[config.mk]
export PLATFORM = asap7
export DESIGN_NAME = node_accumulator_flat
export DESIGN_NICKNAME = d
export VERILOG_FILES = /design/src/rtl/node_accumulator_if.sv /design/src/rtl/node_accumulator.sv /design/src/flat_wrapper.sv
export SDC_FILE = /design/constraint.sdc
export NUM_CORES = 1
export LEC_CHECK = 0
export BUFFER_PORTS_ARGS = -buffer_cell BUFx3_ASAP7_75t_R
export CORE_MARGIN = 1.5
export CORE_UTILIZATION = 27
export CORNER = WC
export DETAILED_ROUTE_END_ITERATION = 8
export GPL_TIMING_DRIVEN = 0
export PLACE_DENSITY = 0.53
export SLEW_MARGIN = 20
export SYNTH_ARGS = -nofsm -noshare
export SYNTH_HDL_FRONTEND = slang
export SYNTH_SLANG_ARGS = --single-unit
[constraint.sdc]
# times in ps, capacitances in fF
create_clock -name clk -period 4150 [get_ports clk]
set_input_delay 830 -clock clk [delete_from_list [all_inputs] [get_ports clk]]
set_output_delay 830 -clock clk [all_outputs]
set_load 0.5 [all_outputs]
[src/rtl/node_accumulator_if.sv]
`default_nettype none
//==============================================================================
// Module      : node_accumulator_if
// Description : Command, x/w stream and result handshake bundle for
//               node_accumulator.
// Revision    : 1.0 - initial release
//==============================================================================
interface node_accumulator_if #(
    parameter int CNT_W = 10
);
    logic             start;
    logic [CNT_W-1:0] n_inputs;
    logic [21:0]      bias;
    logic             x_valid;
    logic [7:0]       x_data;
    logic [7:0]       w_data;
    logic             x_ready;
    logic [21:0]      y;
    logic             y_valid;
    logic             y_ready;
    logic             busy;

    modport master (
        output start, n_inputs, bias, x_valid, x_data, w_data, y_ready,
        input  x_ready, y, y_valid, busy
    );

    modport slave (
        input  start, n_inputs, bias, x_valid, x_data, w_data, y_ready,
        output x_ready, y, y_valid, busy
    );
endinterface
`default_nettype wire

[src/rtl/node_accumulator.sv]
`default_nettype none
//==============================================================================
// Module      : node_accumulator
// Description : Neuron MAC - bias plus sum of unsigned x times signed w,
//               saturated to a 22-bit signed result with valid/ready output.
// Revision    : 1.0 - initial release
//==============================================================================
module node_accumulator #(
    parameter int CNT_W = 10
) (
    input  wire               clk,
    input  wire               rst,
    node_accumulator_if.slave bus
);
    typedef enum logic [1:0] {
        S_IDLE  = 2'd0,
        S_ACCUM = 2'd1,
        S_DONE  = 2'd2
    } state_t;

    localparam logic signed [31:0] c_pos_lim = 32'sd2097151;
    localparam logic signed [31:0] c_neg_lim = -32'sd2097152;

    state_t             r_state;
    state_t             w_next;
    logic signed [31:0] r_acc;
    logic signed [31:0] w_acc_next;
    logic [CNT_W-1:0]   r_count;
    logic [CNT_W-1:0]   w_count_next;
    logic [21:0]        r_y;
    logic [21:0]        w_sat;
    logic signed [16:0] w_xs;
    logic signed [16:0] w_ws;
    logic signed [16:0] w_prod;

    // x is unsigned, so it is zero-extended before the signed multiply.
    assign w_xs   = {9'd0, bus.x_data};
    assign w_ws   = {{9{bus.w_data[7]}}, bus.w_data};
    assign w_prod = w_xs * w_ws;

    always_comb begin
        w_next       = r_state;
        w_acc_next   = r_acc;
        w_count_next = r_count;
        case (r_state)
            S_IDLE: begin
                if (bus.start) begin
                    w_acc_next   = {{10{bus.bias[21]}}, bus.bias};
                    w_count_next = bus.n_inputs;
                    w_next       = (bus.n_inputs == '0) ? S_DONE : S_ACCUM;
                end
            end
            S_ACCUM: begin
                if (bus.x_valid) begin
                    w_acc_next   = r_acc + {{15{w_prod[16]}}, w_prod};
                    w_count_next = r_count - 1'b1;
                    if (r_count == CNT_W'(1)) begin
                        w_next = S_DONE;
                    end
                end
            end
            S_DONE: begin
                if (bus.y_ready) begin
                    w_next = S_IDLE;
                end
            end
            default: w_next = S_IDLE;
        endcase
    end

    // Saturate the value that is about to be committed, so y is ready on DONE entry.
    always_comb begin
        w_sat = w_acc_next[21:0];
        if (w_acc_next > c_pos_lim) begin
            w_sat = 22'h1FFFFF;
        end else if (w_acc_next < c_neg_lim) begin
            w_sat = 22'h200000;
        end
    end

    always_ff @(posedge clk or posedge rst) begin
        if (rst) begin
            r_state <= S_IDLE;
            r_acc   <= '0;
            r_count <= '0;
            r_y     <= '0;
        end else begin
            r_state <= w_next;
            r_acc   <= w_acc_next;
            r_count <= w_count_next;
            if ((w_next == S_DONE) && (r_state != S_DONE)) begin
                r_y <= w_sat;
            end
        end
    end

    assign bus.x_ready = (r_state == S_ACCUM);
    assign bus.y_valid = (r_state == S_DONE);
    assign bus.busy    = (r_state != S_IDLE);
    assign bus.y       = r_y;
endmodule
`default_nettype wire

[src/flat_wrapper.sv]
// flat-port wrapper written by rule: the top's interface ports become plain ports
module node_accumulator_flat 
#(
    parameter int CNT_W = 10
)
  (clk, rst, bus_start, bus_n_inputs, bus_bias, bus_x_valid, bus_x_data, bus_w_data, bus_y_ready, bus_x_ready, bus_y, bus_y_valid, bus_busy);
  node_accumulator_if #(.CNT_W(CNT_W)) bus_i ();
  input  wire clk;
  input  wire rst;
  input wire logic [$bits(bus_i.start)-1:0] bus_start;
  input wire logic [$bits(bus_i.n_inputs)-1:0] bus_n_inputs;
  input wire logic [$bits(bus_i.bias)-1:0] bus_bias;
  input wire logic [$bits(bus_i.x_valid)-1:0] bus_x_valid;
  input wire logic [$bits(bus_i.x_data)-1:0] bus_x_data;
  input wire logic [$bits(bus_i.w_data)-1:0] bus_w_data;
  input wire logic [$bits(bus_i.y_ready)-1:0] bus_y_ready;
  output wire logic [$bits(bus_i.x_ready)-1:0] bus_x_ready;
  output wire logic [$bits(bus_i.y)-1:0] bus_y;
  output wire logic [$bits(bus_i.y_valid)-1:0] bus_y_valid;
  output wire logic [$bits(bus_i.busy)-1:0] bus_busy;
  assign bus_i.start = bus_start;
  assign bus_i.n_inputs = bus_n_inputs;
  assign bus_i.bias = bus_bias;
  assign bus_i.x_valid = bus_x_valid;
  assign bus_i.x_data = bus_x_data;
  assign bus_i.w_data = bus_w_data;
  assign bus_i.y_ready = bus_y_ready;
  assign bus_x_ready = bus_i.x_ready;
  assign bus_y = bus_i.y;
  assign bus_y_valid = bus_i.y_valid;
  assign bus_busy = bus_i.busy;
  node_accumulator #(.CNT_W(CNT_W)) u_core (.clk(clk), .rst(rst), .bus(bus_i));
endmodule
[asap7_excerpts/config.mk]
# Some lines of asap7/config.mk
# A value set with ?= is a default, which the design's own settings replace.
export DONT_USE_CELLS          = *x1p*_ASAP7* *xp*_ASAP7*
export DONT_USE_CELLS          += SDF* ICG*
export IO_PLACER_H             ?= M4
export IO_PLACER_V             ?= M5
export PLACE_DENSITY ?= 0.60
export MIN_ROUTING_LAYER       ?= M2
export MIN_CLK_ROUTING_LAYER   ?= M4
export MAX_ROUTING_LAYER       ?= M7
[asap7_excerpts/tech.lef]
# Some lines of asap7/lef/asap7_tech_1x_201209.lef
LAYER M2
  TYPE ROUTING ;
  DIRECTION HORIZONTAL ;
  WIDTH 0.018 ;
  PITCH 0.045 0.036 ;
END M2
LAYER M3
  TYPE ROUTING ;
  DIRECTION VERTICAL ;
  PITCH 0.036 ;
  WIDTH 0.018 ;
END M3
LAYER M4
  TYPE ROUTING ;
  DIRECTION HORIZONTAL ;
  PITCH 0.048 ;
  WIDTH 0.024 ;
END M4
LAYER M5
  TYPE ROUTING ;
  DIRECTION VERTICAL ;
  PITCH 0.048 ;
  WIDTH 0.024 ;
END M5
LAYER M6
  TYPE ROUTING ;
  DIRECTION HORIZONTAL ;
  PITCH 0.064 ;
  WIDTH 0.032 ;
END M6
LAYER M7
  TYPE ROUTING ;
  DIRECTION VERTICAL ;
  PITCH 0.064 ;
  WIDTH 0.032 ;
  TYPE ROUTING ;
  DIRECTION VERTICAL ;
END M7
# Some lines of asap7/lef/asap7sc7p5t_28_R_1x_220121a.lef
SITE asap7sc7p5t
  CLASS CORE ;
  SIZE 0.054 BY 0.270 ;
END asap7sc7p5t
[asap7_excerpts/setRC.tcl]
# Some lines of asap7/setRC.tcl
# kohm/um and fF/um, for estimates until the routed wires are extracted.
set_layer_rc -layer M2 -resistance 4.62311E-02 -capacitance 1.84542E-01
set_layer_rc -layer M3 -resistance 3.63251E-02 -capacitance 1.53955E-01
set_layer_rc -layer M4 -resistance 2.03083E-02 -capacitance 1.89434E-01
set_layer_rc -layer M5 -resistance 1.93005E-02 -capacitance 1.71593E-01
set_layer_rc -layer M6 -resistance 1.18619E-02 -capacitance 1.76146E-01
set_layer_rc -layer M7 -resistance 1.25311E-02 -capacitance 1.47030E-01
set_wire_rc -signal -resistance 3.23151E-02 -capacitance 1.73323E-01
set_wire_rc -clock -resistance 5.13971E-02 -capacitance 1.44549E-01
[asap7_excerpts/cells.lib]
/* An excerpt, not the whole library; the values are those that the flow read. Cells: for some kinds
   of gate, the type with the most total area after synthesis (run 1). Some cells of the worst setup
   path after synthesis (run 1) are included. Some of that path's arcs have their delay table, with
   only the index points near the path's slews and loads. Of an arc's conditions, only those that
   set its delay on the path are kept. Further tables are examples, with their first few index
   points only. All files have the units and conditions of the first. Other cells, attributes and
   tables are omitted. */
/* asap7/lib/NLDM/asap7sc7p5t_AO_RVT_SS_nldm_211120.lib.gz */
library (asap7sc7p5t_AO_RVT_SS_nldm_211120) {
  delay_model : table_lookup;
  capacitive_load_unit (1,ff);
  leakage_power_unit : "1pW";
  time_unit : "1ps";
  voltage_unit : "1V";
  nom_temperature : 100;
  nom_voltage : 0.63;
  operating_conditions (PVT_0P63V_100C) {
    process : 1;
    temperature : 100;
    voltage : 0.63;
  }
  lu_table_template (delay_template_7x7_x1) {
    variable_1 : input_net_transition;
    variable_2 : total_output_net_capacitance;
  }
  cell (AO21x2_ASAP7_75t_R) {
    area : 0.10206;
    pin (Y) {
      direction : output;
      function : "(A1 * A2) + (B)";
      timing () {
        related_pin : "B";
        timing_sense : positive_unate;
        timing_type : combinational;
        when : "(!A1 * A2)";
        cell_fall (delay_template_7x7_x1) {
          index_1 ("10, 20");
          index_2 ("1.44, 2.88, 5.76");
          values ( \
            "39.7375, 45.0613, 53.7826", \
            "42.0918, 47.4237, 56.1538" \
          );
        }
      }
    }
    pin (A1) {
      direction : input;
      capacitance : 0.514953;
      rise_capacitance : 0.514953;
      fall_capacitance : 0.508024;
    }
    pin (A2) {
      direction : input;
      capacitance : 0.529686;
      rise_capacitance : 0.529686;
      fall_capacitance : 0.529582;
    }
    pin (B) {
      direction : input;
      capacitance : 0.530288;
      rise_capacitance : 0.526534;
      fall_capacitance : 0.530288;
    }
  }
}
/* asap7/lib/NLDM/asap7sc7p5t_INVBUF_RVT_SS_nldm_220122.lib.gz */
library (asap7sc7p5t_INVBUF_RVT_SS_nldm_211120) {
  lu_table_template (delay_template_7x7_x1) {
    variable_1 : input_net_transition;
    variable_2 : total_output_net_capacitance;
  }
  cell (INVx1_ASAP7_75t_R) {
    area : 0.04374;
    pin (Y) {
      direction : output;
      function : "!A";
      timing () {
        related_pin : "A";
        timing_sense : negative_unate;
        timing_type : combinational;
        cell_fall (delay_template_7x7_x1) {
          index_1 ("40, 80");
          index_2 ("1.44, 2.88");
          values ( \
            "23.5335, 31.9242", \
            "32.2549, 44.0278" \
          );
        }
      }
    }
    pin (A) {
      direction : input;
      capacitance : 0.578766;
      rise_capacitance : 0.578766;
      fall_capacitance : 0.578112;
    }
  }
}
/* asap7/lib/NLDM/asap7sc7p5t_OA_RVT_SS_nldm_211120.lib.gz */
library (asap7sc7p5t_OA_RVT_SS_nldm_211120) {
  lu_table_template (delay_template_7x7_x1) {
    variable_1 : input_net_transition;
    variable_2 : total_output_net_capacitance;
  }
  cell (OAI22x1_ASAP7_75t_R) {
    area : 0.1458;
    pin (Y) {
      direction : output;
      function : "(!A1 * !A2) + (!B1 * !B2)";
      timing () {
        related_pin : "A1";
        timing_sense : negative_unate;
        timing_type : combinational;
        when : "(!A2 * B1 * !B2)";
        cell_rise (delay_template_7x7_x1) {
          index_1 ("20, 40, 80");
          index_2 ("0.72, 1.44");
          values ( \
            "19.1489, 23.994", \
            "23.0529, 28.6242", \
            "28.3968, 35.2683" \
          );
        }
      }
    }
    pin (A1) {
      direction : input;
      capacitance : 0.986373;
      rise_capacitance : 0.978498;
      fall_capacitance : 0.986373;
    }
    pin (A2) {
      direction : input;
      capacitance : 1.12479;
      rise_capacitance : 1.12479;
      fall_capacitance : 1.12278;
    }
    pin (B1) {
      direction : input;
      capacitance : 0.900174;
      rise_capacitance : 0.900174;
      fall_capacitance : 0.897666;
    }
    pin (B2) {
      direction : input;
      capacitance : 1.03847;
      rise_capacitance : 1.03847;
      fall_capacitance : 1.02743;
    }
  }
}
/* asap7/lib/NLDM/asap7sc7p5t_SEQ_RVT_SS_nldm_220123.lib */
library (asap7sc7p5t_SEQ_RVT_SS_nldm_220123) {
  power_lut_template (passive_power_template_7x1) {
    variable_1 : input_transition_time;
  }
  cell (DFFASRHQNx1_ASAP7_75t_R) {
    area : 0.37908;
    leakage_power () {
      value : 4004.39;
    }
    pin (QN) {
      direction : output;
      function : "IQN";
    }
    pin (CLK) {
      direction : input;
      capacitance : 0.433982;
      rise_capacitance : 0.433982;
      fall_capacitance : 0.433396;
      internal_power () {
        when : "(!D * !RESETN * !SETN * !QN)";
        rise_power (passive_power_template_7x1) {
          index_1 ("5, 10, 20");
          values ( \
            "0.212268, 0.210696, 0.208206" \
          );
        }
      }
    }
    pin (D) {
      direction : input;
      capacitance : 0.527811;
      rise_capacitance : 0.527811;
      fall_capacitance : 0.521693;
    }
    pin (RESETN) {
      direction : input;
      capacitance : 0.704025;
      rise_capacitance : 0.704025;
      fall_capacitance : 0.701066;
    }
    pin (SETN) {
      direction : input;
      capacitance : 1.02641;
      rise_capacitance : 1.02641;
      fall_capacitance : 1.0259;
    }
    ff (IQN,IQNN) {
      clear : "!SETN";
      clocked_on : "CLK";
      next_state : "!D";
      preset : "!RESETN";
    }
  }
}
/* asap7/lib/NLDM/asap7sc7p5t_SIMPLE_RVT_SS_nldm_211120.lib.gz */
library (asap7sc7p5t_SIMPLE_RVT_SS_nldm_211120) {
  lu_table_template (delay_template_7x7_x1) {
    variable_1 : input_net_transition;
    variable_2 : total_output_net_capacitance;
  }
  cell (AND2x2_ASAP7_75t_R) {
    area : 0.08748;
    leakage_power () {
      value : 2258.46;
    }
    pin (Y) {
      direction : output;
      function : "(A * B)";
    }
    pin (A) {
      direction : input;
      capacitance : 0.447496;
      rise_capacitance : 0.447496;
      fall_capacitance : 0.437154;
    }
    pin (B) {
      direction : input;
      capacitance : 0.490388;
      rise_capacitance : 0.489888;
      fall_capacitance : 0.490388;
    }
  }
  cell (FAx1_ASAP7_75t_R) {
    area : 0.20412;
    leakage_power () {
      value : 2874.07;
    }
    pin (CON) {
      direction : output;
      function : "(!A * !B) + (!A * !CI) + (!B * !CI)";
      timing () {
        related_pin : "B";
        timing_sense : negative_unate;
        timing_type : combinational;
        when : "(A * !CI)";
        cell_fall (delay_template_7x7_x1) {
          index_1 ("20, 40, 80");
          index_2 ("0.72, 1.44");
          values ( \
            "27.1778, 33.797", \
            "33.8558, 40.5601", \
            "44.6751, 53.2477" \
          );
        }
      }
    }
    pin (SN) {
      direction : output;
      function : "(A * B * !CI) + (A * !B * CI) + (!A * B * CI) + (!A * !B * !CI)";
    }
    pin (A) {
      direction : input;
      capacitance : 1.68142;
      rise_capacitance : 1.68142;
      fall_capacitance : 1.67812;
    }
    pin (B) {
      direction : input;
      capacitance : 1.83977;
      rise_capacitance : 1.83875;
      fall_capacitance : 1.83977;
    }
    pin (CI) {
      direction : input;
      capacitance : 1.3961;
      rise_capacitance : 1.3915;
      fall_capacitance : 1.3961;
    }
  }
  cell (XNOR2x2_ASAP7_75t_R) {
    area : 0.16038;
    leakage_power () {
      value : 3279.96;
    }
    pin (Y) {
      direction : output;
      function : "(A * B) + (!A * !B)";
    }
    pin (A) {
      direction : input;
      capacitance : 0.902191;
      rise_capacitance : 0.901377;
      fall_capacitance : 0.902191;
    }
    pin (B) {
      direction : input;
      capacitance : 0.858791;
      rise_capacitance : 0.858791;
      fall_capacitance : 0.773648;
    }
  }
}
* The excerpt's cells in the synthesized netlist (run 1)
Cells by type:
- DFFASRHQNx1 | count 66, area 25.019 um2
- FAx1 | count 42, area 8.573 um2
- XNOR2x2 | count 52, area 8.340 um2
- AND2x2 | count 87, area 7.611 um2
- INVx1 | count 126, area 5.511 um2
- AO21x2 | count 12, area 1.225 um2
- OAI22x1 | count 6, area 0.875 um2
- other types (41) | count 555, area 59.661 um2
- total | count 946, area 116.815 um2

* Worst setup path after synthesis (run 1), arc by arc
No wires, ideal clock.
Start of the path: kind input-to-reg, input arrival 830.0 ps
Arcs:
- BUFx2 | pins A->Y, edge in and out fall->fall, slew at the input 0.0 ps, fanout 10, output load 7.59 fF, cell delay 43.2 ps
- INVx2 | pins A->Y, edge in and out fall->rise, slew at the input 44.3 ps, fanout 9, output load 6.07 fF, cell delay 38.6 ps
- NOR2x1 | pins A->Y, edge in and out rise->fall, slew at the input 51.3 ps, fanout 1, output load 1.84 fF, cell delay 33.6 ps
- FAx1 | pins B->CON, edge in and out fall->rise, slew at the input 34.4 ps, fanout 1, output load 0.58 fF, cell delay 37.7 ps
- FAx1 | pins CON->SN, edge in and out rise->fall, slew at the input 53.1 ps, fanout 1, output load 0.58 fF, cell delay 25.3 ps
- INVx1 | pins A->Y, edge in and out fall->rise, slew at the input 35.4 ps, fanout 1, output load 1.84 fF, cell delay 28.0 ps
- FAx1 | pins B->CON, edge in and out rise->fall, slew at the input 35.1 ps, fanout 1, output load 0.58 fF, cell delay 30.9 ps
- FAx1 | pins CON->SN, edge in and out fall->rise, slew at the input 34.0 ps, fanout 1, output load 0.58 fF, cell delay 24.5 ps
- INVx1 | pins A->Y, edge in and out rise->fall, slew at the input 53.2 ps, fanout 1, output load 1.84 fF, cell delay 29.1 ps
- FAx1 | pins B->CON, edge in and out fall->rise, slew at the input 30.9 ps, fanout 2, output load 1.35 fF, cell delay 46.9 ps
- FAx1 | pins CON->SN, edge in and out rise->fall, slew at the input 71.5 ps, fanout 1, output load 0.58 fF, cell delay 28.8 ps
- INVx1 | pins A->Y, edge in and out fall->rise, slew at the input 36.4 ps, fanout 1, output load 1.84 fF, cell delay 28.4 ps
- (+8 left out)
- OA31x2 | pins A3->Y, edge in and out fall->fall, slew at the input 22.1 ps, fanout 6, output load 5.00 fF, cell delay 52.5 ps
- OR3x1 | pins B->Y, edge in and out fall->fall, slew at the input 37.6 ps, fanout 2, output load 2.02 fF, cell delay 58.6 ps
- OAI22x1 | pins A1->Y, edge in and out fall->rise, slew at the input 32.0 ps, fanout 2, output load 1.36 fF, cell delay 26.2 ps
- AOI211x1 | pins A2->Y, edge in and out rise->fall, slew at the input 39.9 ps, fanout 1, output load 0.51 fF, cell delay 30.3 ps
- OR4x1 | pins C->Y, edge in and out fall->fall, slew at the input 31.8 ps, fanout 1, output load 1.12 fF, cell delay 64.2 ps
- BUFx6f | pins A->Y, edge in and out fall->fall, slew at the input 26.6 ps, fanout 3, output load 1.49 fF, cell delay 29.5 ps
- OR5x1 | pins E->Y, edge in and out fall->fall, slew at the input 10.2 ps, fanout 2, output load 1.67 fF, cell delay 80.7 ps
- OR3x1 | pins C->Y, edge in and out fall->fall, slew at the input 36.6 ps, fanout 1, output load 0.82 fF, cell delay 50.1 ps
- OA31x2 | pins A1->Y, edge in and out fall->fall, slew at the input 19.9 ps, fanout 8, output load 4.82 fF, cell delay 51.8 ps
- BUFx6f | pins A->Y, edge in and out fall->fall, slew at the input 36.9 ps, fanout 10, output load 5.29 fF, cell delay 37.5 ps
- AO21x1 | pins B->Y, edge in and out fall->fall, slew at the input 16.8 ps, fanout 1, output load 0.53 fF, cell delay 32.9 ps
- AO21x2 | pins B->Y, edge in and out fall->fall, slew at the input 13.7 ps, fanout 1, output load 0.52 fF, cell delay 37.2 ps
End of the path: arrival 2316.4 ps, required time 4138.0 ps, setup slack 1821.6 ps

==> results.yml, run 1 <==
status:
  outcome: "finished clean"
sta:
  hold_viol: 0
  final-setup-viol-count: 0
  postLayoutSetupSlackWorst_ps: 1819
  slew_viol_final: 0
  min_period_ps: 2331
  max_freq_ghz: 0.429
  final.period_utilization_pct: 56.2
  rsz0062_at_grt: "false"
  tightest_slew_ps: 206
  skew_ps: 7.83
  maxSlewHeadroom_pct: 35.8
  setup_tns_ps: 0
job:
  cap_violations: 0
global_route:
  grt_pass1_wl_mm: 4.51
  first_global_vias: 8093
  grt.total_usage_pct: 6.24
  grt_max_degree: 31
  grt_overflow: 0
setup_path:
  worstSetupStartpointType: "input pin"
  cp_top_family: "adder cells"
  crit_path_frequent_cell: "FAx1"
  crit_path_top_delay_cell: "FAx1"
  crit_required_ps: 4214
  crit_type: "in2reg"
  timing.reg2reg.setup_slack_ps: 2781
  cpPeakStageDelay_ps: 131
  path_buf_inv: 5
  reg2reg_depth: 27
  cp_max_fo: 10
  r2r_end: "u_core.bus.y[4]$_DFFE_PP0P_"
  timing.rr.start: "u_core.r_acc[0]$_DFF_PP0_"
  cp_data_arrival_time_ps: 2395
  setup.worst_path.end_class: "flop"
drt:
  wl_m4_um: 219
  first_iter_violations: 247
  viasPerCell: 7.25
  wl_m3_mm: 1.38
  first_pass_iters: 4
  ant_nets: 0
  drc_errors: 0
  vias: 9072
  wl_per_cell_um: 2.36
  finalWirelength_mm: 2.95
  wl_m2_mm: 1.27
clock_network:
  worstSkewPairLatency_ps: 96
  clk_path_buf_depth: 2
  clk_pin_slew_ps: 38
  htreeDepth: 3
  cts-root-buf: "BUFx4"
  cts_setup_buffers: 0
  cts-resized-gates: 0
  cts_tree: "done"
  cts_sinks: 66
  cts-hold-fix-buffers: 0
  cts-buffers-inserted: 9
logic_synthesis:
  synthArstFlopShare_pct: 100
  yosysWarnings: 1
  synth.distinct_cells: 48
  synth_seq_cells: 66
  synthTopCellsByArea: "DFFASRHQNx1, FAx1, XNOR2x2"
  synth.yosys.seq_area_share_pct: 21.4
  synthMostInstantiatedCell: "INVx1"
  syn_area_per_cell_um2: 0.123
  synth_area_um2: 117
  syn_inst: 946
  synth_top_cell_by_area: "DFFASRHQNx1"
  synth_top_cell_area_share_pct: 21.4
  synth_common_cells: "INVx1, AND2x2, AO21x1, DFFASRHQNx1, BUFx2"
  synth_flop_cell: "DFFASRHQNx1"
layout:
  nNetsFinal: 1189
  diodes: 0
  final_util_pct: 31.2
  instances_no_fill: 1251
  areaGrowthSynthToFinish_pct: 13.5
  drive_gt1_share_pct: 38.2
  fillers: 2069
place:
  place_ws_ps: 1652
  numPortBuffers: 68
  dp_hpwl_mm: 2.39
  place_congestion: 0.559
  placed_cells: 1233
die:
  rows: 76
  die_h_um: 23.8
  pin_count: 78
  fp.dieArea_um2: 566
  core_area_um2: 426
  start_util_pct: 27.5
  die_width_um: 23.8
hold_path:
  holdPathStages: 1
  hp-class: "reg2reg"
  worstHoldStart: "u_core.r_count[8]$_DFFE_PP0P_"
  hold_end: "u_core.r_count[8]$_DFFE_PP0P_"
power_and_ir_drop:
  peakVddDrop_mv: 0.377
  internal-power_w: 0.0000862
  combPwrFrac_pct: 78.4
  power.net_switching_w: 0.0000672
  finalPower_w: 0.000155
  pwr-share-clk_pct: 6.6
  seq_power_share_pct: 15.0
  switching_share_pct: 43.4
  power.density_mw_per_mm2: 1170
  leakagePower_nw: 1410
[through the flow]
| stage | hold WS, ps | instance area, um2 |
|---|---|---|
| after floorplan | 78.2 | 120 |
| after detailed placement | 81.1 | 131 |
| after CTS | 80.4 | 132 |
| final | 79.9 | 133 |
| after global routing | 82.1 | 133 |
| after global placement | 80.7 | 130 |
[routing by layer]
| layer | track usage [%] | up-vias | share of wire [%] |
|---|---|---|---|
| M1 | - | 3367 | - |
| M2 | 15.8 | 5192 | 43 |
| M3 | 12.1 | 452 | 47 |
| M4 | 1.20 | 61 | 7.4 |
| M5 | 1.29 | 0 | 3.0 |
| M6 | 0 | 0 | 0 |
| M7 | 0 | - | 0 |
[cells in the final DEF (no fill, tap or decap), drive strengths merged, types with 3 or more instances in the layout]
cell / count
AND4: 27
NOR3: 4
AND5: 8
AO221: 6
INV: 135
FA: 42
AO211: 4
AND3: 33
DFFASRHQN: 66
AOI22: 17
OR2: 17
MAJ: 14
BUF: 149
AOI211: 7
AO32: 7
OR3: 31
OAI21: 28
OR5: 4
OA21: 24
NAND2: 41
OR4: 19
AO21: 78
OA31: 6
AO31: 4
OA211: 12
OAI22: 6
XNOR2: 58
AOI221: 3
AND2: 87
AOI21: 21
AO22: 7
XOR2: 12
AO222: 8
NOR2: 38
TIEHI: 66
NAND3: 4
[flip-flops by register name (all words and copies together), names as in the netlist]
| register | cells |
|---|---|
| u_core.r_count | 10 |
| u_core.bus.y | 22 |
| u_core.r_state | 2 |
| u_core.r_acc | 32 |
[worst max path at each step]
stage	start	endpoint	slack, ps	depth (start not counted)
2_1_floorplan	bus_w_data[7]	u_core.bus.y[6]$_DFFE_PP0P_	1822	29
3_3_place_gp	bus_w_data[7]	u_core.bus.y[2]$_DFFE_PP0P_	1664	30
3_5_place_dp	bus_w_data[7]	u_core.bus.y[2]$_DFFE_PP0P_	1652	30
4_1_cts	bus_w_data[7]	u_core.bus.y[8]$_DFFE_PP0P_	1755	30
5_1_grt	bus_w_data[0]	u_core.bus.y[6]$_DFFE_PP0P_	1756	29
6_report	bus_w_data[0]	u_core.bus.y[6]$_DFFE_PP0P_	1819	29
[logic make-up (layout without fill, tap and decap cells)]
family	Yosys count	count (layout)	synth area share, %
and+or+nand+nor	313	313	25.0
adders and majority gates	56	56	8.91
DFF	66	66	21.4
xor gates and xnor gates	70	70	9.69
other	1	66	0.0374
AOI/OAI and AO/OA	243	243	25.4
buffers and inverters	197	285	9.50
[worst register-to-register path, stage delays in order (launching register included)]
cell and delay [ps]:
DFFASRHQNx1 118, OR3x1 62, FAx1 33, INVx1 28
FAx1 34, INVx1 33, FAx1 37, INVx1 29
FAx1 48, FAx1 68, MAJx2 64, MAJx2 47
MAJx2 45, MAJx2 49, AO211x2 39, AO21x2 44
OA31x2 56, OR3x1 65, OAI22x1 30, AOI211x1 32
OR4x1 66, BUFx6f 30, OR5x1 83, OR3x1 51
OA31x2 58, BUFx6f 43, AO21x1 38, AO21x2 38
[cell type report]
cell class	instances	area (um2)	area share [%]
Multi-Input combinational cell	682	80.7	60.8
Sequential cell	66	25.0	18.9
Timing Repair Buffer	72	6.68	5.04
Inverter	129	5.73	4.32
Buffer	68	5.41	4.08
Tap cell	152	4.43	3.34
Tie cell	66	2.89	2.18
Clock buffer	9	0.919	0.693
Clock inverter	7	0.846	0.638
[power by group through the flow]
| stage | clock network [W] | logic [W] | registers, W |
|---|---|---|---|
| floorplan | 0 | 0.000109 | 0.0000226 |
| global placement | 0 | 0.000120 | 0.0000236 |
| detailed placement | 0 | 0.000121 | 0.0000233 |
| CTS | 0.0000104 | 0.000121 | 0.0000231 |
| global route | 0.0000109 | 0.000127 | 0.0000236 |
| finish | 0.0000103 | 0.000121 | 0.0000232 |
No activity file was read; power rests on OpenSTA's default activity.
==> inputs of run 2 (changes only) <==
--- a/config.mk
+++ b/config.mk
@@ -11,7 +11,7 @@
 export CORNER = WC
 export DETAILED_ROUTE_END_ITERATION = 8
 export GPL_TIMING_DRIVEN = 0
-export PLACE_DENSITY = 0.53
+export PLACE_DENSITY = 0.54
 export SLEW_MARGIN = 20
 export SYNTH_ARGS = -nofsm -noshare
 export SYNTH_HDL_FRONTEND = slang
==> constraint.sdc (replaced) <==
# times in ps, capacitances in fF
create_clock -name clk -period 1865 [get_ports clk]
set_input_delay 373 -clock clk [delete_from_list [all_inputs] [get_ports clk]]
set_output_delay 373 -clock clk [all_outputs]
set_load 0.5 [all_outputs]
==> run 2 against run 1 <==
Effect of this change: global-route usage is 0.063 points lower; flip-flop and latch count stayed put; clock skew is 0.62 ps lower; register-to-register slack worse by 2300 ps; clock-buffer cell count stayed put; sequential power is 120% higher; critical path depth is 1 higher.
==> results.yml, run 2 (synthesis gave the netlist of run 1 again) <==
layout:
  nNetsFinal: 1197
  diodes: 0
  largest_reg_flops: 32
  instances_no_fill: 1259
  final_cell_mix: "INVx1, AND2x2, BUFx3"
  final_common_cell: "INVx1"
  drive_gt1_share_pct: 38.7
  fillers: 2056
  areaGrowthSynthToFinish_pct: 14.1
  final_util_pct: 31.3
  regMostFlops: "u_core.r_acc"
clock_network:
  cts_tree: "done"
  clk_pin_slew_ps: 39
  worstSkewPairLatency_ps: 96
  cts-hold-fix-buffers: 0
  clk_path_buf_depth: 2
  htreeDepth: 3
  cts-resized-gates: 0
  cts_sinks: 66
  cts-root-buf: "BUFx4"
  cts-buffers-inserted: 9
die:
  core_area_um2: 426
  start_util_pct: 27.5
  die_h_um: 23.8
  die_width_um: 23.8
  pin_count: 78
  fp.dieArea_um2: 566
  rows: 76
sta:
  min_period_ps: 1823
  postLayoutSetupSlackWorst_ps: 42.3
  tightest_slew_ps: 188
  setup_tns_ps: 0
  maxSlewHeadroom_pct: 41.2
  max_freq_ghz: 0.549
  slew_viol_final: 0
  hold_viol: 0
  final.period_utilization_pct: 97.7
  final-setup-viol-count: 0
  skew_ps: 7.21
drt:
  wl_per_cell_um: 2.34
  first_iter_violations: 216
  viasPerCell: 7.12
  drc_errors: 0
  vias: 8960
  finalWirelength_mm: 2.94
  first_pass_iters: 4
  ant_nets: 0
setup_path:
  worstSetupStartpointType: "input pin"
  cp_data_arrival_time_ps: 1909
  path_buf_inv: 5
  crit_required_ps: 1952
  setup.worst_path.end_class: "flop"
  cp_max_fo: 10
  cpPeakStageDelay_ps: 93
  crit_path_top_delay_cell: "FAx1"
  crit_path_frequent_cell: "FAx1"
  crit_type: "in2reg"
  cp_top_family: "compound AO/OA/AOI/OAI gates"
global_route:
  first_global_vias: 8116
  grt_max_degree: 31
  grt.total_usage_pct: 6.18
  grt_overflow: 0
  grt_pass1_wl_mm: 4.45
place:
  numPortBuffers: 68
  place_ws_ps: -158
  dp_hpwl_mm: 2.38
  placed_cells: 1233
  place_congestion: 0.564
status:
  outcome: "finished clean"
power_and_ir_drop:
  power.density_mw_per_mm2: 2590
  peakVddDrop_mv: 0.830
  leakagePower_nw: 1420
job:
  cap_violations: 0
hold_path:
  hp-class: "reg2reg"
## run 2: what timing repair did
action,4_1_cts,5_1_grt
endpoints found under the hold margin,0,0
setup buffers,3,7
gates cloned,0,0
pin swaps,2,5
endpoints found under the setup margin,21,21
## run 2: path summary, 6_finish.rpt
check	startpoint	endpoint	slack, ps	cells past startpoint
max	bus_w_data[0]	u_core.bus.y[9]$_DFFE_PP0P_	42	30
min	u_core.r_count[8]$_DFFE_PP0P_	u_core.r_count[8]$_DFFE_PP0P_	79	1
max reg2reg	u_core.r_acc[0]$_DFF_PP0_	u_core.bus.y[9]$_DFFE_PP0P_	496	27
min reg2reg	u_core.r_count[8]$_DFFE_PP0P_	u_core.r_count[8]$_DFFE_PP0P_	79	1
max in group asynchronous	rst	u_core.bus.y[16]$_DFFE_PP0P_	1492	3
min in group asynchronous	rst	u_core.r_acc[2]$_DFF_PP0_	282	2
## run 2: report_power, final
part           switching [W]   total, W  internal, W
logic               0.000125   0.000271     0.000145
registers          0.0000100  0.0000514    0.0000413
clock network      0.0000140  0.0000226   0.00000848
## run 2: stage by stage
step / instance area (um2) / power [W] / hold slack (ps)
after floorplan: 120 / 0.000291 / 78.2
after global placement: 130 / 0.000318 / 80.3
after detailed placement: 131 / 0.000319 / 80.8
after CTS: 133 / 0.000344 / 80.2
after global routing: 133 / 0.000361 / 82.1
final: 133 / 0.000345 / 79.4
## run 2: worst reg2reg max path: stages (launching register included)
cell	delay (ps)
DFFASRHQNx1	120
OR3x1	62
FAx1	33
INVx1	28
FAx1	33
INVx1	33
FAx1	36
INVx1	28
FAx1	45
FAx1	66
MAJx2	63
MAJx2	47
MAJx2	45
MAJx2	50
AO211x2	39
AO21x2	43
OA31x2	56
OR3x1	64
OAI22x1	30
AOI211x1	32
OR4x1	68
BUFx6f	31
OR5x1	82
OR3x1	52
OA31x2	58
BUFx6f	44
AO21x1	36
AO21x2	38
## run 2: layout make-up
| type | instances | area (um2) | area share, % |
|---|---|---|---|
| Timing Repair Buffer | 80 | 7.36 | 5.53 |
| Inverter | 129 | 5.73 | 4.30 |
| Buffer | 68 | 5.41 | 4.06 |
| Multi-Input combinational cell | 682 | 80.7 | 60.5 |
| Clock buffer | 9 | 0.919 | 0.689 |
| Tie cell | 66 | 2.89 | 2.17 |
| Sequential cell | 66 | 25.0 | 18.8 |
| Clock inverter | 7 | 0.846 | 0.635 |
| Tap cell | 152 | 4.43 | 3.33 |
## run 2: layer usage
| layer | global-route usage (%) | routed length, um | vias to the layer above |
|---|---|---|---|
| M3 | 11.9 | 1370 | 398 |
| M2 | 15.6 | 1260 | 5117 |
| M1 | - | - | 3382 |
| M5 | 1.65 | 104 | 0 |
| M7 | 0 | 0 | - |
| M6 | 0 | 0 | 0 |
| M4 | 1.04 | 205 | 63 |
==> inputs of run 3 (changes only) <==
==> constraint.sdc (replaced) <==
# times in ps, capacitances in fF
create_clock -name clk -period 1500 [get_ports clk]
set_input_delay 300 -clock clk [delete_from_list [all_inputs] [get_ports clk]]
set_output_delay 300 -clock clk [all_outputs]
set_load 0.5 [all_outputs]
==> run 3 against run 2 <==
Effect of this change: the flow now finishes with violations (setup timing); global-route usage up 0.15 points; die area unchanged; final area up 5.2%; utilization up 1.6 points; routed wire length up 1.8%; clock skew down 0.38 ps; non-clock buffer count up 46; setup slack worse by 160 ps.
==> results.yml, run 3 (synthesis gave the netlist of run 1 again) <==
global_route:
  grt_pass1_wl_mm: 4.57
  first_global_vias: 8256
  grt_overflow: 0
  grt_max_degree: 30
  grt.total_usage_pct: 6.33
sta:
  tightest_slew_ps: 159
  setup_tns_ps: -2259
  rsz0062_at_grt: "true"
  skew_ps: 6.83
  slew_viol_final: 0
  final-setup-viol-count: 21
  maxSlewHeadroom_pct: 50.2
  final.period_utilization_pct: 108
  postLayoutSetupSlackWorst_ps: -114
  hold_viol: 0
  fin_hold_ws_ps: 81.6
  max_freq_ghz: 0.620
  min_period_ps: 1614
clock_network:
  cts-buffers-inserted: 9
  cts-root-buf: "BUFx4"
  clk_path_buf_depth: 2
  cts_sinks: 66
  cts_tree: "done"
  worstSkewPairLatency_ps: 94
  clk_pin_slew_ps: 36
  htreeDepth: 3
die:
  start_util_pct: 27.5
  core_area_um2: 426
  fp.dieArea_um2: 566
  die_h_um: 23.8
  rows: 76
  pin_count: 78
  die_width_um: 23.8
layout:
  drive_gt1_share_pct: 42.0
  nNetsFinal: 1243
  final_cell_mix: "INVx1, BUFx3, BUFx2"
  fillers: 2043
  regMostFlops: "u_core.r_acc"
  final_common_cell: "INVx1"
  largest_reg_flops: 32
  diodes: 0
  areaGrowthSynthToFinish_pct: 20.1
status:
  outcome: "finished with violations"
  violations: "setup timing"
hold_path:
  hp-class: "reg2reg"
setup_path:
  crit_start: "bus_x_data[1]"
  endpoint: "u_core.bus.y[9]$_DFFE_PP0P_"
  worstSetupStartpointType: "input pin"
  cp_data_arrival_time_ps: 1699
  crit_path_top_delay_cell: "FAx1"
  timing.reg2reg.setup_slack_ps: 182
  cpPeakStageDelay_ps: 90
  cp_max_fo: 5
  setup.worst_path.end_class: "flop"
  crit_path_frequent_cell: "FAx1"
  r2r_end: "u_core.bus.y[2]$_DFFE_PP0P_"
  timing.rr.start: "u_core.r_acc[0]$_DFF_PP0_"
  reg2reg_depth: 27
  crit_type: "in2reg"
  crit_required_ps: 1585
place:
  dp_hpwl_mm: 2.38
  place_ws_ps: -362
  place_congestion: 0.570
  numPortBuffers: 68
power_and_ir_drop:
  pwr-share-clk_pct: 6.7
  peakVddDrop_mv: 1.06
  power.density_mw_per_mm2: 3180
  seq_power_share_pct: 14.3
  power.net_switching_w: 0.000188
  leakagePower_nw: 1580
  internal-power_w: 0.000257
  switching_share_pct: 42.1
  combPwrFrac_pct: 79.0
drt:
  vias: 9257
  drc_errors: 0
  first_pass_iters: 4
  wl_per_cell_um: 2.29
  ant_nets: 0
  first_iter_violations: 158
  viasPerCell: 7.09
  finalWirelength_mm: 2.99
job:
  cap_violations: 0
## run 3: changes by cell type in the layout (fill, tap and decap cells not counted), sizes merged
cell / change
INV: -3
CKINVDC: -1
BUF: +50
## run 3: area by class of cell
type | count | area (um2) | share of cell area (%)
multi-input cells | 682 | 81.7 | 58.3
flip-flops and latches | 66 | 25.0 | 17.8
repair buffers | 127 | 12.0 | 8.56
plain buffers | 67 | 6.71 | 4.78
inverters | 129 | 5.79 | 4.13
well taps | 152 | 4.43 | 3.16
tie cells | 66 | 2.89 | 2.06
clock buffers | 13 | 1.44 | 1.03
clock inverters | 3 | 0.262 | 0.187
## run 3: power groups by stage
stage / Combinational (W) / Sequential (W) / Clock, W
after floorplan: 0.000301 / 0.0000624 / 0
after global placement: 0.000330 / 0.0000648 / 0
after CTS: 0.000349 / 0.0000638 / 0.0000303
after global routing: 0.000369 / 0.0000648 / 0.0000317
after detailed placement: 0.000333 / 0.0000643 / 0
final: 0.000352 / 0.0000639 / 0.0000299
## run 3: worst min path at each step
stage | start | end | slack, ps | depth (start not counted)
6_report | u_core.r_count[8]$_DFFE_PP0P_ | u_core.r_count[8]$_DFFE_PP0P_ | 82 | 1
4_1_cts | u_core.r_count[8]$_DFFE_PP0P_ | u_core.r_count[8]$_DFFE_PP0P_ | 83 | 1
3_3_place_gp | u_core.r_count[8]$_DFFE_PP0P_ | u_core.r_count[8]$_DFFE_PP0P_ | 80 | 1
3_5_place_dp | u_core.r_count[8]$_DFFE_PP0P_ | u_core.r_count[8]$_DFFE_PP0P_ | 83 | 1
2_1_floorplan | u_core.r_count[8]$_DFFE_PP0P_ | u_core.r_count[8]$_DFFE_PP0P_ | 78 | 1
5_1_grt | u_core.r_count[8]$_DFFE_PP0P_ | u_core.r_count[8]$_DFFE_PP0P_ | 87 | 1
## run 3: repair_timing
action,4_1_cts,5_1_grt
setup buffers,45,10
hold buffers,0,0
pin swaps,43,29
setup endpoints to repair,30,22
gates cloned,1,1
gates resized for setup,38,11
## run 3: metrics by stage
step / instance area [um2] / power (W) / util [%] / cells
after detailed placement: 132 / 0.000397 / 31.0 / 1233
after CTS: 139 / 0.000443 / 32.6 / 1294
after global placement: 131 / 0.000395 / 30.9 / 1231
after global routing: 140 / 0.000466 / 33.0 / 1305
final: 140 / 0.000446 / 33.0 / 1305
after floorplan: 121 / 0.000363 / - / 1011
## run 3: worst max-delay path: cells and delay by family
family / cells / cell delay (ps)
xor gates and xnor gates: 3 / 194
buffers and inverters: 7 / 210
adders and majority gates: 6 / 317
and+or+nand+nor: 5 / 295
AOI/OAI and AO/OA: 10 / 375
## run 3: per-layer routing
layer  routed length (um)  vias up  global-route usage [%]
M7                      0        -                       0
M6                      0        0                       0
M5                    103        2                    1.67
M4                    237       55                    1.15
M3                   1420      487                    12.5
M2                   1230     5241                    15.5
M1                      -     3472                       -
